`src/rtl/repetition_pkg.sv`:
```
// Shared definitions for the repetition-coded link (transmitter and majority-voter receiver).
package repetition_pkg;
   typedef enum logic {IDLE, SEND} state_t;

   localparam int DEF_DATA_W = 8;
   localparam int DEF_REP    = 3;

   // Counter width for a count range of n values, never narrower than one bit
   function automatic int cnt_w(input int n);
      return (n <= 2) ? 1 : $clog2(n);
   endfunction

   localparam int DEF_REP_CW = cnt_w(DEF_REP);
   localparam int DEF_BIT_CW = cnt_w(DEF_DATA_W);
endpackage

```
`src/rtl/rep_slot_counter.sv`:
```
// Nested repetition/bit slot counter: rep_cnt runs inside bit_cnt, both return to zero at frame end.
module rep_slot_counter
   import repetition_pkg::*;
#(
   parameter int DATA_W = DEF_DATA_W,
   parameter int REP    = DEF_REP,
   parameter int RW     = cnt_w(REP),
   parameter int BW     = cnt_w(DATA_W)
) (
   input  logic          clk,
   input  logic          rst,
   input  logic          clr,
   input  logic          adv,
   output logic [RW-1:0] rep_cnt,
   output logic [BW-1:0] bit_cnt,
   output logic          last_rep,
   output logic          last_bit
);
   localparam logic [RW-1:0] REP_LAST = RW'(REP - 1);
   localparam logic [BW-1:0] BIT_LAST = BW'(DATA_W - 1);

   assign last_rep = (rep_cnt == REP_LAST);
   assign last_bit = (bit_cnt == BIT_LAST);

   always_ff @(posedge clk or posedge rst) begin
      if (rst) begin
         rep_cnt <= '0;
         bit_cnt <= '0;
      end else if (clr) begin
         rep_cnt <= '0;
         bit_cnt <= '0;
      end else if (adv) begin
         rep_cnt <= last_rep ? '0 : rep_cnt + 1'b1;
         if (last_rep)
            bit_cnt <= last_bit ? '0 : bit_cnt + 1'b1;
      end
   end
endmodule

```
`src/rtl/repetition_encoder_tx.sv`:
```
// Serial repetition-code transmitter: LSB-first, each bit presented on REP consecutive line slots.
module repetition_encoder_tx
   import repetition_pkg::*;
#(
   parameter int DATA_W = DEF_DATA_W,
   parameter int REP    = DEF_REP
) (
   input  logic              CLK,
   input  logic              RST,
   input  logic [DATA_W-1:0] DIN,
   input  logic              DIN_VALID,
   output logic              DIN_READY,
   output logic              TX_OUT,
   output logic              TX_VALID,
   input  logic              TX_READY,
   output logic              TX_SOF,
   output logic              DONE
);
   localparam int RW = cnt_w(REP);
   localparam int BW = cnt_w(DATA_W);

   state_t            state;
   logic [DATA_W-1:0] shreg, shreg_nx;
   logic [RW-1:0]     rep_cnt;
   logic [BW-1:0]     bit_cnt;
   logic              last_rep, last_bit;
   logic              accept, consume;

   assign accept   = (state == IDLE) && DIN_VALID && DIN_READY;
   assign consume  = (state == SEND) && TX_VALID && TX_READY;
   assign shreg_nx = shreg >> 1;

   rep_slot_counter #(.DATA_W(DATA_W), .REP(REP), .RW(RW), .BW(BW)) u_cnt (
      .clk      (CLK),
      .rst      (RST),
      .clr      (accept),
      .adv      (consume),
      .rep_cnt  (rep_cnt),
      .bit_cnt  (bit_cnt),
      .last_rep (last_rep),
      .last_bit (last_bit)
   );

   // Outputs are computed one edge ahead so every port comes straight from a flop
   always_ff @(posedge CLK or posedge RST) begin
      if (RST) begin
         state     <= IDLE;
         shreg     <= '0;
         TX_OUT    <= 1'b0;
         TX_VALID  <= 1'b0;
         TX_SOF    <= 1'b0;
         DONE      <= 1'b0;
         DIN_READY <= 1'b0;
      end else begin
         DONE <= 1'b0;
         case (state)
            IDLE: begin
               DIN_READY <= 1'b1;
               if (accept) begin
                  shreg     <= DIN;
                  TX_OUT    <= DIN[0];
                  TX_VALID  <= 1'b1;
                  TX_SOF    <= 1'b1;
                  DIN_READY <= 1'b0;
                  state     <= SEND;
               end
            end
            SEND: begin
               if (consume) begin
                  TX_SOF <= 1'b0;
                  if (last_rep) begin
                     shreg  <= shreg_nx;
                     TX_OUT <= shreg_nx[0];
                     if (last_bit) begin
                        TX_VALID  <= 1'b0;
                        TX_OUT    <= 1'b0;
                        DONE      <= 1'b1;
                        DIN_READY <= 1'b1;
                        state     <= IDLE;
                     end
                  end
               end
            end
         endcase
      end
   end

   logic unused;
   assign unused = ^{rep_cnt, bit_cnt};
endmodule

```
`config.mk`:
```
export PLATFORM = asap7
export DESIGN_NAME = repetition_encoder_tx
export DESIGN_NICKNAME = d
export VERILOG_FILES = /design/src/rtl/repetition_pkg.sv /design/src/rtl/rep_slot_counter.sv /design/src/rtl/repetition_encoder_tx.sv
export SDC_FILE = /design/constraint.sdc
export NUM_CORES = 1
export LEC_CHECK = 0
export ABC_CLOCK_PERIOD_IN_PS = 487
export BUFFER_PORTS_ARGS = -buffer_cell BUFx2_ASAP7_75t_R
export CAP_MARGIN = 20
export CORE_UTILIZATION = 38
export CORNER = WC
export CTS_CLUSTER_SIZE = 30
export DETAILED_ROUTE_END_ITERATION = 10
export SLEW_MARGIN = 10
export SYNTH_ARGS = -nofsm -noshare
export SYNTH_HDL_FRONTEND = slang
export SYNTH_SLANG_ARGS = --single-unit
```
`constraint.sdc`:
```
# times in ps, capacitances in fF
create_clock -name CLK -period 487 [get_ports CLK]
set_input_delay 73.05 -clock CLK [delete_from_list [all_inputs] [get_ports CLK]]
set_output_delay 73.05 -clock CLK [all_outputs]
set_load 1 [all_outputs]
```
==> impl_metrics.xml, run 1 <==
<?xml version="1.0" encoding="UTF-8"?>
<metrics>
  <group name="clocking">
    <metric name="clkSinkCount" unit="">18</metric>
    <metric name="cts.clk_slew.worst_paths" unit="ps">45</metric>
    <metric name="post_cts.resized_instances" unit="">0</metric>
    <metric name="cts_made_buffers" unit="">3</metric>
    <metric name="ctsLongestPathBuffers" unit="">2</metric>
    <metric name="cts_post_setup_buffers_inserted" unit="">0</metric>
    <metric name="worstSkewPairLatency" unit="ps">65</metric>
    <metric name="ctsHtreeMaxLevel" unit="">1</metric>
    <metric name="cts_hold_repair.buffers" unit="">0</metric>
    <metric name="cts_tree" unit="">done</metric>
    <metric name="clock_tree.root_cell" unit="">BUFx2_ASAP7_75t_R</metric>
  </group>
  <group name="placement">
    <metric name="final_wtd_congestion" unit="">0.4710</metric>
    <metric name="place_hpwl" unit="microns">200</metric>
    <metric name="place_worst_setup_slack" unit="ps">98.09</metric>
    <metric name="placed_cell_area" unit="sq um">17.07</metric>
    <metric name="placed_cells" unit="">172</metric>
    <metric name="number_of_port_buffers" unit="">16</metric>
  </group>
  <group name="power">
    <metric name="vdd_ir_drop_max" unit="mV">2.008</metric>
    <metric name="power.share.combinational" unit="">0.469</metric>
    <metric name="sequential_fraction_of_design_power" unit="">0.435</metric>
    <metric name="power.net_switching" unit="mW">0.05937</metric>
    <metric name="clock_power_share" unit="">0.096</metric>
    <metric name="cell_internal_pwr" unit="mW">0.09644</metric>
    <metric name="power_per_cell_area" unit="nW/um^2">9019</metric>
    <metric name="switching_share" unit="">0.3807</metric>
    <metric name="p_leak" unit="nW">147.6</metric>
  </group>
  <group name="global_route">
    <metric name="grt_pass1_vias" unit="">950</metric>
    <metric name="grt_usage" unit="">0.05279</metric>
    <metric name="total_global_routing_overflow" unit="">0</metric>
    <metric name="grt_pass1_wl" unit="microns">432</metric>
    <metric name="grt_start_max_net_pins" unit="">19</metric>
  </group>
  <group name="hold_path">
    <metric name="worst_hold_startpoint" unit="">DIN[7]</metric>
    <metric name="min_path_cells" unit="">2</metric>
    <metric name="holdCritPathClass" unit="">in2reg</metric>
    <metric name="worstHoldEndpoint" unit="">shreg[7]</metric>
  </group>
  <group name="detailed_routing">
    <metric name="drt_pre_antenna_iters" unit="">4</metric>
    <metric name="ant_nets" unit="">0</metric>
    <metric name="vias" unit="">981</metric>
    <metric name="detail_route.iter0.violations" unit="">35</metric>
    <metric name="top_signal_layer_used" unit="">M5</metric>
    <metric name="wl_m3" unit="microns">118</metric>
    <metric name="m2_length" unit="microns">106</metric>
    <metric name="via_density_per_instance" unit="">5.606</metric>
    <metric name="detail_route.drc_violations" unit="">0</metric>
    <metric name="wirelength" unit="microns">254</metric>
    <metric name="route.m4.wl" unit="microns">18</metric>
    <metric name="wl_per_cell" unit="microns">1.451</metric>
  </group>
  <group name="sta">
    <metric name="timing.final.ws_setup" unit="ps">99.50</metric>
    <metric name="final.setup_skew" unit="ps">4.971</metric>
    <metric name="timing_worst_slew_pin_value" unit="ps">238.3</metric>
    <metric name="final_max_slew_viol_count" unit="">0</metric>
    <metric name="final.period_utilization" unit="">0.7957</metric>
    <metric name="max_slew_margin" unit="">0.2554</metric>
    <metric name="timing.final.setup_violations" unit="">0</metric>
    <metric name="maxClockFrequency" unit="MHz">2581</metric>
    <metric name="summed_negative_setup_slack_over_all_endpoints" unit="ps">0</metric>
    <metric name="final-hold-violation-count" unit="">0</metric>
    <metric name="unrepaired_setup_endpoints_after_global_routing" unit="">no</metric>
    <metric name="fin_crit" unit="ps">387.5</metric>
  </group>
  <group name="floorplanning">
    <metric name="coreArea" unit="sq um">35.60</metric>
    <metric name="dieArea" unit="sq um">65.00</metric>
    <metric name="die-width" unit="microns">8.062</metric>
    <metric name="die_h" unit="microns">8.062</metric>
    <metric name="pin_count" unit="">17</metric>
    <metric name="initial_utilization" unit="">0.3923</metric>
    <metric name="std_cell_rows" unit="">22</metric>
  </group>
  <group name="setup_path">
    <metric name="worst_path_dominant_cell_family" unit="">compound AO/OA/AOI/OAI gates</metric>
    <metric name="path_max_fanout" unit="">9</metric>
    <metric name="slowest_stage" unit="">DFFASRHQNx1_ASAP7_75t_R</metric>
    <metric name="crit-reg2reg-launch" unit="">state</metric>
    <metric name="worst_r2r_endpoint" unit="">shreg[3]</metric>
    <metric name="slowest_cell_delay_on_critical_path" unit="ps">140</metric>
    <metric name="path_cells" unit="">BUFx2, AO21x1, OA211x2, AOI21x1</metric>
    <metric name="end_kind" unit="">flop</metric>
    <metric name="sum_of_buffers_and_inverters_on_the_critical_path" unit="">1</metric>
    <metric name="path_depth_of_the_worst_reg2reg_path" unit="">4</metric>
    <metric name="startpoint_to_endpoint_class_of_the_critical_path" unit="">reg2reg</metric>
    <metric name="rrSetupSlack" unit="ps">99</metric>
    <metric name="critical_path.startpoint_type" unit="">flop</metric>
    <metric name="arrival" unit="ps">430</metric>
    <metric name="crit_required" unit="ps">529</metric>
  </group>
  <group name="synth">
    <metric name="yosys.cell_count.top_type" unit="">DFFASRHQNx1_ASAP7_75t_R</metric>
    <metric name="synth-async-reset-ratio" unit="">1.000</metric>
    <metric name="yosys_reg_bits" unit="">18</metric>
    <metric name="synth_top_cell_area_share" unit="">0.4885</metric>
    <metric name="synth.top_cells.by_count" unit="">DFFASRHQNx1_ASAP7_75t_R, INVx1_ASAP7_75t_R, OA21x2_ASAP7_75t_R, NAND2x1_ASAP7_75t_R, AND2x2_ASAP7_75t_R</metric>
    <metric name="synth_largest_area_cell" unit="">DFFASRHQNx1_ASAP7_75t_R</metric>
    <metric name="synth_seq_area_share" unit="">0.4885</metric>
    <metric name="synth_flop_cell" unit="">DFFASRHQNx1_ASAP7_75t_R</metric>
    <metric name="yosysWarningCount" unit="">1</metric>
    <metric name="synth.lib_cells_used.distinct" unit="">28</metric>
    <metric name="gate_count_of_the_mapped_netlist" unit="">96</metric>
    <metric name="syn_area" unit="sq um">13.97</metric>
    <metric name="synth_area_per_inst" unit="sq um">0.1455</metric>
    <metric name="post_synth_main_area_contributors" unit="">DFFASRHQNx1_ASAP7_75t_R, OA21x2_ASAP7_75t_R, NAND2x1_ASAP7_75t_R</metric>
  </group>
  <group name="layout">
    <metric name="final_area" unit="sq um">17.29</metric>
    <metric name="antenna_cells_inserted" unit="">0</metric>
    <metric name="finish.net_count" unit="">145</metric>
    <metric name="final-instance-count-excl-fill" unit="">175</metric>
    <metric name="area.growth.synth_to_final" unit="%">23.80</metric>
    <metric name="ff_latch_area" unit="sq um">6.823</metric>
    <metric name="layout_filler_cell_count" unit="">198</metric>
    <metric name="multi_input_area" unit="sq um">6.197</metric>
    <metric name="ratio_of_cells_with_drive_above_1_in_the_final_layout" unit="">0.3359</metric>
  </group>
  <group name="outcome">
    <metric name="result_of_the_run" unit="">finished clean</metric>
  </group>
  <group name="job">
    <metric name="maxCapViolCount" unit="">0</metric>
  </group>
</metrics>
## cell families (layout without fill, tap and decap cells)
| group | after synthesis | in the layout | synth area share |
|---|---|---|---|
| compound gates | 29 | 29 | 0.2349 |
| buf+inv | 18 | 36 | 0.06472 |
| flops | 18 | 18 | 0.4885 |
| other cells | 1 | 18 | 0.003132 |
| simple gates | 30 | 30 | 0.2088 |
## placed cells by master, fill, tap and decap left out, drive strengths merged
cell / instances
NOR2: 4
OR5: 2
BUF: 20
AO22: 2
OR4: 1
OR3: 3
AO32: 2
AO221: 1
OAI21: 3
AND3: 3
OR2: 1
AO21: 4
OA211: 1
DFFASRHQN: 18
INV: 16
AND4: 1
AND2: 6
NAND2: 8
AND5: 1
OA21: 11
OAI22: 4
TIEHI: 18
AOI21: 1
## flip-flops by register name, summed over array words and instances, names as in the netlist
name	count
TX_SOF	1
shreg	7
state	1
TX_OUT	1
DONE	1
TX_VALID	1
u_cnt.rep_cnt	2
DIN_READY	1
u_cnt.bit_cnt	3
## how the worst max path moves through the flow
stage / start / to / slack (ps) / cells after the start
floorplan: state / shreg[7] / 127 / 5
global placement: state / shreg[3] / 106 / 4
detailed placement: state / shreg[3] / 98 / 4
CTS: state / shreg[3] / 98 / 4
global route: state / shreg[3] / 86 / 4
finish: state / shreg[3] / 99 / 4
## metrics by stage
stage	hold WS (ps)	power (mW)	utilization
4_1_cts	36.78	0.1567	0.4857
6_report	37.29	0.1560	0.4857
5_1_grt	31.47	0.1632	0.4857
3_5_place_dp	81.48	0.1424	0.4795
3_3_place_gp	82.33	0.1420	0.4795
2_1_floorplan	78.76	0.1308	-
## power by group through the flow
stage	Clock, mW	Combinational, mW	Sequential (mW)
floorplan	0	0.0645	0.0663
global placement	0	0.0732	0.0688
detailed placement	0	0.0734	0.0690
CTS	0.0151	0.0737	0.0679
global route	0.0164	0.0777	0.0691
finish	0.0149	0.0731	0.0679
## cell type report
cell class                      instances  share of cell area
Sequential cell                        18              0.3946
Multi-Input combinational cell         59              0.3583
Tap cell                               44             0.07420
Timing Repair Buffer                   17             0.07167
Tie cell                               18             0.04553
Inverter                               16             0.04300
Clock buffer                            3             0.01265
## per-layer routing
| layer | track usage | vias up |
|---|---|---|
| M3 | 0.09228 | 41 |
| M5 | 0.02512 | 0 |
| M6 | 0 | 0 |
| M7 | 0 | - |
| M4 | 0.02014 | 13 |
| M1 | - | 382 |
| M2 | 0.1243 | 545 |
Power figures use the tool's default switching activity.
==> run 2: changes to the inputs <==
--- a/config.mk
+++ b/config.mk
@@ -5,7 +5,7 @@
 export SDC_FILE = /design/constraint.sdc
 export NUM_CORES = 1
 export LEC_CHECK = 0
-export ABC_CLOCK_PERIOD_IN_PS = 487
+export ABC_CLOCK_PERIOD_IN_PS = 320
 export BUFFER_PORTS_ARGS = -buffer_cell BUFx2_ASAP7_75t_R
 export CAP_MARGIN = 20
 export CORE_UTILIZATION = 38
==> constraint.sdc (replaced) <==
# times in ps, capacitances in fF
create_clock -name CLK -period 320 [get_ports CLK]
set_input_delay 48 -clock CLK [delete_from_list [all_inputs] [get_ports CLK]]
set_output_delay 48 -clock CLK [all_outputs]
set_load 1 [all_outputs]
==> run 2 against run 1 <==
Against the previous run:
- the flow now finishes with violations (negative setup slack)
- highest routed layer unchanged
- sequential share of layout area fell by 5.7 points
- die area stayed put
- largest cell class unchanged
- non-clock buffer count increased by 29
- clock power increased by 120%
- utilization up 8.3 points
- critical path type unchanged
- combinational power up 120%
- via count grew 15%
- clock skew is 0.73 ps higher
- clock-buffer cell count increased by 1
- worst hold slack lost 28 ps
- critical endpoint is now u_cnt.bit_cnt[2]
- first-iteration DRC count rose by 8.6%
==> impl_metrics.xml, run 2 (same netlist as run 1, synthesis figures left out) <==
<?xml version="1.0" encoding="UTF-8"?>
<metrics>
  <group name="setup_path">
    <metric name="end_kind" unit="">flop</metric>
    <metric name="path_max_fanout" unit="">6</metric>
    <metric name="crit_required" unit="ps">390</metric>
    <metric name="critical_path.startpoint_type" unit="">flop</metric>
    <metric name="startpoint_to_endpoint_class_of_the_critical_path" unit="">reg2reg</metric>
    <metric name="arrival" unit="ps">420</metric>
  </group>
  <group name="sta">
    <metric name="final_max_slew_viol_count" unit="">0</metric>
    <metric name="timing.final.setup_violations" unit="">17</metric>
    <metric name="final.setup_skew" unit="ps">5.699</metric>
    <metric name="timing_worst_slew_pin_value" unit="ps">245.0</metric>
    <metric name="fin_crit" unit="ps">349.4</metric>
    <metric name="timing.final.ws_setup" unit="ps">-29.42</metric>
    <metric name="unrepaired_setup_endpoints_after_global_routing" unit="">yes</metric>
    <metric name="final.period_utilization" unit="">1.092</metric>
    <metric name="final-hold-violation-count" unit="">0</metric>
    <metric name="max_slew_margin" unit="">0.2345</metric>
    <metric name="maxClockFrequency" unit="MHz">2862</metric>
  </group>
  <group name="clocking">
    <metric name="ctsLongestPathBuffers" unit="">2</metric>
    <metric name="ctsHtreeMaxLevel" unit="">1</metric>
    <metric name="cts_tree" unit="">done</metric>
    <metric name="cts.clk_slew.worst_paths" unit="ps">49</metric>
    <metric name="clkSinkCount" unit="">18</metric>
    <metric name="cts_made_buffers" unit="">3</metric>
    <metric name="worstSkewPairLatency" unit="ps">67</metric>
    <metric name="clock_tree.root_cell" unit="">BUFx2_ASAP7_75t_R</metric>
  </group>
  <group name="power">
    <metric name="cell_internal_pwr" unit="mW">0.1880</metric>
    <metric name="power.share.combinational" unit="">0.547</metric>
    <metric name="power.net_switching" unit="mW">0.1030</metric>
    <metric name="clock_power_share" unit="">0.110</metric>
    <metric name="sequential_fraction_of_design_power" unit="">0.343</metric>
    <metric name="switching_share" unit="">0.3536</metric>
    <metric name="vdd_ir_drop_max" unit="mV">3.885</metric>
    <metric name="power_per_cell_area" unit="nW/um^2">14390</metric>
    <metric name="p_leak" unit="nW">217.5</metric>
    <metric name="total_power" unit="mW">0.2912</metric>
  </group>
  <group name="floorplanning">
    <metric name="initial_utilization" unit="">0.3923</metric>
    <metric name="coreArea" unit="sq um">35.60</metric>
    <metric name="dieArea" unit="sq um">65.00</metric>
    <metric name="pin_count" unit="">17</metric>
    <metric name="std_cell_rows" unit="">22</metric>
    <metric name="die_h" unit="microns">8.062</metric>
    <metric name="die-width" unit="microns">8.062</metric>
  </group>
  <group name="detailed_routing">
    <metric name="ant_nets" unit="">0</metric>
    <metric name="detail_route.iter0.violations" unit="">38</metric>
    <metric name="m2_length" unit="microns">118</metric>
    <metric name="top_signal_layer_used" unit="">M5</metric>
    <metric name="wl_m3" unit="microns">148</metric>
    <metric name="wl_per_cell" unit="microns">1.449</metric>
    <metric name="route.m4.wl" unit="microns">24</metric>
    <metric name="detail_route.drc_violations" unit="">0</metric>
    <metric name="via_density_per_instance" unit="">5.502</metric>
    <metric name="drt_pre_antenna_iters" unit="">3</metric>
    <metric name="vias" unit="">1128</metric>
    <metric name="wirelength" unit="microns">297</metric>
  </group>
  <group name="layout">
    <metric name="biggestRegsByFlops" unit="">shreg: 7 flops, u_cnt.bit_cnt: 3 flops, u_cnt.rep_cnt: 2 flops</metric>
    <metric name="final_core_utilization" unit="">0.5684</metric>
    <metric name="layout_filler_cell_count" unit="">193</metric>
    <metric name="final_area" unit="sq um">20.24</metric>
    <metric name="antenna_cells_inserted" unit="">0</metric>
    <metric name="layout_commonest_cell" unit="">BUFx2_ASAP7_75t_R</metric>
    <metric name="ratio_of_cells_with_drive_above_1_in_the_final_layout" unit="">0.4658</metric>
    <metric name="area.growth.synth_to_final" unit="%">44.88</metric>
    <metric name="finish.net_count" unit="">174</metric>
    <metric name="most_used_cells_in_the_layout_excluding_fill_and_tap_cells" unit="">BUFx2_ASAP7_75t_R, DFFASRHQNx1_ASAP7_75t_R, TIEHIx1_ASAP7_75t_R</metric>
    <metric name="largest_reg_flops" unit="">7</metric>
    <metric name="final-instance-count-excl-fill" unit="">205</metric>
    <metric name="largest-register" unit="">shreg</metric>
  </group>
  <group name="hold_path">
    <metric name="holdCritPathClass" unit="">in2reg</metric>
  </group>
  <group name="global_route">
    <metric name="grt_usage" unit="">0.05910</metric>
    <metric name="grt_pass1_wl" unit="microns">499</metric>
    <metric name="total_global_routing_overflow" unit="">0</metric>
    <metric name="grt_start_max_net_pins" unit="">19</metric>
    <metric name="grt_pass1_vias" unit="">1083</metric>
  </group>
  <group name="outcome">
    <metric name="violated_checks" unit="">negative setup slack</metric>
    <metric name="result_of_the_run" unit="">complete, but fails checks</metric>
  </group>
  <group name="placement">
    <metric name="final_wtd_congestion" unit="">0.4815</metric>
    <metric name="placed_cells" unit="">191</metric>
    <metric name="place_hpwl" unit="microns">224.3</metric>
    <metric name="number_of_port_buffers" unit="">16</metric>
    <metric name="placed_cell_area" unit="sq um">18.59</metric>
  </group>
  <group name="job">
    <metric name="maxCapViolCount" unit="">0</metric>
  </group>
</metrics>
==> run 2: what timing repair did <==
action / CTS / global route
pin swaps: 8 / 8
setup buffers: 6 / 4
resized for setup: 9 / 6
hold buffers: 0 / 0
endpoints found under the setup margin: 16 / 19
==> run 2: path summary, 6_finish.rpt <==
path	slack, ps	cells past startpoint	to	start
worst max register to register	-29	6	u_cnt.bit_cnt[2]	state
worst min register to register	82	1	shreg[5]	shreg[5]
worst max-delay path	-29	6	u_cnt.bit_cnt[2]	state
worst min-delay path	9	2	shreg[7]	DIN[7]
min in group asynchronous	33	2	TX_OUT	RST
max in group asynchronous	232	2	u_cnt.bit_cnt[0]	RST
==> run 2: area by class of cell <==
type / instances / area (sq um) / share of cell area
well taps: 44 / 1.283 / 0.06340
repair buffers: 46 / 3.864 / 0.1909
inverters: 16 / 0.7582 / 0.03746
flip-flops and latches: 18 / 6.823 / 0.3372
tie cells: 18 / 0.7873 / 0.03890
clock buffers: 4 / 0.3937 / 0.01945
multi-input cells: 59 / 6.328 / 0.3127
==> run 2: layer usage <==
| metal | vias to the layer above | GRT usage |
|---|---|---|
| M7 | - | 0 |
| M6 | 0 | 0 |
| M2 | 618 | 0.1281 |
| M3 | 60 | 0.1243 |
| M1 | 441 | - |
| M4 | 9 | 0.02391 |
| M5 | 0 | 0.01058 |
==> run 2: stage by stage <==
| step | hold slack, ps | setup TNS [ps] | worst slack [ps] |
|---|---|---|---|
| 3_3_place_gp | 81.80 | -202.2 | -24.37 |
| 5_1_grt | 3.006 | -537.7 | -42.63 |
| 2_1_floorplan | 76.26 | -169.6 | -33.85 |
| 4_1_cts | 6.818 | -282.4 | -29.20 |
| 3_5_place_dp | 83.67 | -264.6 | -31.43 |
| 6_report | 8.997 | -332.6 | -29.42 |
==> run 2: critical path, stage by stage (launching register included) <==
cell and delay (ps):
DFFASRHQNx1_ASAP7_75t_R 115, BUFx3_ASAP7_75t_R 49, BUFx6f_ASAP7_75t_R 29, OR3x1_ASAP7_75t_R 55
BUFx3_ASAP7_75t_R 34, OA21x2_ASAP7_75t_R 35, OA21x2_ASAP7_75t_R 35
==> run 2: power groups by stage <==
stage | Combinational [mW] | Clock [mW] | Sequential, mW
6_report | 0.159 | 0.0321 | 0.100
2_1_floorplan | 0.0981 | 0 | 0.101
4_1_cts | 0.149 | 0.0324 | 0.100
5_1_grt | 0.166 | 0.0340 | 0.102
3_5_place_dp | 0.136 | 0 | 0.102
3_3_place_gp | 0.135 | 0 | 0.101
==> run 3: changes to the inputs <==
--- a/config.mk
+++ b/config.mk
@@ -8,10 +8,11 @@
 export ABC_CLOCK_PERIOD_IN_PS = 320
 export BUFFER_PORTS_ARGS = -buffer_cell BUFx2_ASAP7_75t_R
 export CAP_MARGIN = 20
-export CORE_UTILIZATION = 38
+export CORE_UTILIZATION = 50
 export CORNER = WC
 export CTS_CLUSTER_SIZE = 30
 export DETAILED_ROUTE_END_ITERATION = 10
+export PLACE_DENSITY_LB_ADDON = 0.08
 export SLEW_MARGIN = 10
 export SYNTH_ARGS = -nofsm -noshare
 export SYNTH_HDL_FRONTEND = slang
==> run 3 against run 2 <==
Against the previous run:
- the flow still finishes with violations (negative setup slack)
- sequential power hardly changed
- utilization is 15 points higher
- non-clock buffer count down 6
- setup slack got worse by 2.8 ps
- die area is 18% lower
- flip-flop and latch count unchanged
- first-iteration DRC count shrank 29%
- clock skew shrank 0.053 ps
- clock power shrank 2%
- worst hold slack better by 2.0 ps
- largest power group unchanged
==> impl_metrics.xml, run 3 (same netlist as run 1, synthesis figures left out) <==
<?xml version="1.0" encoding="UTF-8"?>
<metrics>
  <group name="power">
    <metric name="sequential_fraction_of_design_power" unit="">0.365</metric>
    <metric name="switching_share" unit="">0.3573</metric>
    <metric name="power.share.combinational" unit="">0.521</metric>
    <metric name="total_power" unit="mW">0.2762</metric>
    <metric name="cell_internal_pwr" unit="mW">0.1773</metric>
    <metric name="power.net_switching" unit="mW">0.09869</metric>
    <metric name="power_per_cell_area" unit="nW/um^2">14400</metric>
    <metric name="vdd_ir_drop_max" unit="mV">5.931</metric>
    <metric name="clock_power_share" unit="">0.114</metric>
    <metric name="p_leak" unit="nW">190.5</metric>
  </group>
  <group name="detailed_routing">
    <metric name="route.m4.wl" unit="microns">22</metric>
    <metric name="ant_nets" unit="">0</metric>
    <metric name="wl_m3" unit="microns">139</metric>
    <metric name="via_density_per_instance" unit="">5.430</metric>
    <metric name="vias" unit="">1048</metric>
    <metric name="detail_route.drc_violations" unit="">0</metric>
    <metric name="m2_length" unit="microns">100</metric>
    <metric name="wirelength" unit="microns">269</metric>
    <metric name="drt_pre_antenna_iters" unit="">2</metric>
    <metric name="detail_route.iter0.violations" unit="">27</metric>
    <metric name="wl_per_cell" unit="microns">1.394</metric>
  </group>
  <group name="job">
    <metric name="maxCapViolCount" unit="">0</metric>
  </group>
  <group name="hold_path">
    <metric name="holdCritPathClass" unit="">in2reg</metric>
    <metric name="worstHoldEndpoint" unit="">shreg[7]</metric>
    <metric name="min_path_cells" unit="">2</metric>
    <metric name="worst_hold_startpoint" unit="">DIN[7]</metric>
  </group>
  <group name="placement">
    <metric name="placed_cells" unit="">184</metric>
    <metric name="final_wtd_congestion" unit="">0.5061</metric>
    <metric name="placed_cell_area" unit="sq um">18.23</metric>
    <metric name="place_hpwl" unit="microns">220.4</metric>
    <metric name="place_worst_setup_slack" unit="ps">-34.65</metric>
    <metric name="number_of_port_buffers" unit="">16</metric>
  </group>
  <group name="global_route">
    <metric name="grt_pass1_wl" unit="microns">452</metric>
    <metric name="grt_start_max_net_pins" unit="">19</metric>
    <metric name="total_global_routing_overflow" unit="">0</metric>
    <metric name="grt_usage" unit="">0.06888</metric>
    <metric name="grt_pass1_vias" unit="">1067</metric>
  </group>
  <group name="clocking">
    <metric name="cts_hold_repair.buffers" unit="">0</metric>
    <metric name="ctsLongestPathBuffers" unit="">2</metric>
    <metric name="cts_made_buffers" unit="">3</metric>
    <metric name="ctsHtreeMaxLevel" unit="">1</metric>
    <metric name="cts.clk_slew.worst_paths" unit="ps">48</metric>
    <metric name="clkSinkCount" unit="">18</metric>
    <metric name="clock_tree.root_cell" unit="">BUFx2_ASAP7_75t_R</metric>
    <metric name="cts_tree" unit="">done</metric>
    <metric name="worstSkewPairLatency" unit="ps">66</metric>
  </group>
  <group name="floorplanning">
    <metric name="die-width" unit="microns">7.285</metric>
    <metric name="initial_utilization" unit="">0.5198</metric>
    <metric name="die_h" unit="microns">7.285</metric>
    <metric name="coreArea" unit="sq um">26.87</metric>
    <metric name="dieArea" unit="sq um">53.07</metric>
    <metric name="std_cell_rows" unit="">19</metric>
    <metric name="pin_count" unit="">17</metric>
  </group>
  <group name="setup_path">
    <metric name="critical_path.startpoint_type" unit="">flop</metric>
    <metric name="path_depth_of_the_worst_reg2reg_path" unit="">4</metric>
    <metric name="crit-reg2reg-launch" unit="">state</metric>
    <metric name="startpoint_to_endpoint_class_of_the_critical_path" unit="">reg2reg</metric>
    <metric name="end_kind" unit="">flop</metric>
    <metric name="crit_required" unit="ps">358</metric>
    <metric name="path_max_fanout" unit="">5</metric>
    <metric name="rrSetupSlack" unit="ps">-32</metric>
    <metric name="arrival" unit="ps">391</metric>
    <metric name="worst_r2r_endpoint" unit="">shreg[3]</metric>
  </group>
  <group name="layout">
    <metric name="antenna_cells_inserted" unit="">0</metric>
    <metric name="area.growth.synth_to_final" unit="%">37.37</metric>
    <metric name="largest-register" unit="">shreg</metric>
    <metric name="finish.net_count" unit="">168</metric>
    <metric name="multi_input_area" unit="sq um">6.284</metric>
    <metric name="ff_latch_area" unit="sq um">6.823</metric>
    <metric name="layout_commonest_cell" unit="">BUFx2_ASAP7_75t_R</metric>
    <metric name="layout_filler_cell_count" unit="">156</metric>
    <metric name="most_used_cells_in_the_layout_excluding_fill_and_tap_cells" unit="">BUFx2_ASAP7_75t_R, DFFASRHQNx1_ASAP7_75t_R, TIEHIx1_ASAP7_75t_R</metric>
    <metric name="final_area" unit="sq um">19.19</metric>
    <metric name="biggestRegsByFlops" unit="">shreg: 7 flops, u_cnt.bit_cnt: 3 flops, u_cnt.rep_cnt: 2 flops</metric>
    <metric name="final-instance-count-excl-fill" unit="">193</metric>
    <metric name="largest_reg_flops" unit="">7</metric>
    <metric name="ratio_of_cells_with_drive_above_1_in_the_final_layout" unit="">0.4581</metric>
  </group>
  <group name="sta">
    <metric name="hold_ws" unit="ps">10.99</metric>
    <metric name="final.setup_skew" unit="ps">5.647</metric>
    <metric name="final_max_slew_viol_count" unit="">0</metric>
    <metric name="max_slew_margin" unit="">0.2785</metric>
    <metric name="final-hold-violation-count" unit="">0</metric>
    <metric name="timing.final.ws_setup" unit="ps">-32.19</metric>
    <metric name="unrepaired_setup_endpoints_after_global_routing" unit="">yes</metric>
    <metric name="fin_crit" unit="ps">352.2</metric>
    <metric name="maxClockFrequency" unit="MHz">2839</metric>
    <metric name="timing_worst_slew_pin_value" unit="ps">230.9</metric>
    <metric name="final.period_utilization" unit="">1.101</metric>
    <metric name="timing.final.setup_violations" unit="">13</metric>
  </group>
  <group name="outcome">
    <metric name="result_of_the_run" unit="">complete, but fails checks</metric>
    <metric name="violated_checks" unit="">negative setup slack</metric>
  </group>
</metrics>
## run 3: cell types whose count changed in the layout (fill, tap and decap cells not counted), moves of 2 or more
cell                change
AND2x4_ASAP7_75t_R      -2
BUFx2_ASAP7_75t_R       +4
BUFx6f_ASAP7_75t_R      -4
BUFx3_ASAP7_75t_R       -6
AND2x2_ASAP7_75t_R      +2
## run 3: timing repair
| action | CTS | global route |
|---|---|---|
| resized for setup | 1 | 6 |
| pin swaps | 0 | 2 |
| setup buffers | 1 | 4 |
| setup endpoints to repair | 16 | 15 |
## run 3: cell type report
| cell class | instances | share of cell area |
|---|---|---|
| sequential | 18 | 0.3556 |
| tie | 18 | 0.04103 |
| tap | 38 | 0.05775 |
| timing repair buffer | 40 | 0.1588 |
| multi-input combinational | 59 | 0.3275 |
| inverter | 16 | 0.03875 |
| clock buffer | 4 | 0.02052 |
## run 3: worst max path at each step
| stage | startpoint | endpoint | cells past startpoint |
|---|---|---|---|
| 2_1_floorplan | state | shreg[7] | 5 |
| 3_3_place_gp | state | shreg[3] | 4 |
| 3_5_place_dp | state | shreg[3] | 4 |
| 4_1_cts | state | shreg[3] | 4 |
| 5_1_grt | state | shreg[3] | 4 |
| 6_report | state | shreg[3] | 4 |
## run 3: power by group through the flow
stage               logic, mW  clock network [mW]  registers, mW
global placement        0.132                   0          0.102
CTS                     0.137              0.0323          0.100
global route            0.151              0.0329          0.102
detailed placement      0.134                   0          0.102
finish                  0.144              0.0315          0.101
floorplan              0.0981                   0          0.101
## run 3: through the flow
| step | utilization | setup TNS [ps] |
|---|---|---|
| 3_5_place_dp | 0.6782 | -284.8 |
| 2_1_floorplan | - | -169.6 |
| 3_3_place_gp | 0.6782 | -240.7 |
| 6_report | 0.7141 | -287.6 |
| 5_1_grt | 0.7141 | -384.1 |
| 4_1_cts | 0.6967 | -238.1 |
## run 3: worst max-delay path, stage by stage (launching register included)
cell	delay (ps)
DFFASRHQNx1_ASAP7_75t_R	130
AND2x4_ASAP7_75t_R	47
AO32x1_ASAP7_75t_R	61
OA211x2_ASAP7_75t_R	66
AOI21x1_ASAP7_75t_R	20
## run 3: layer usage
metal,global-route usage,vias to the layer above,share of wire
M4,0.02518,10,0.082
M6,0,0,0
M7,0,-,0
M1,-,429,-
M3,0.1480,50,0.52
M5,0.02326,0,0.022
M2,0.1399,559,0.37
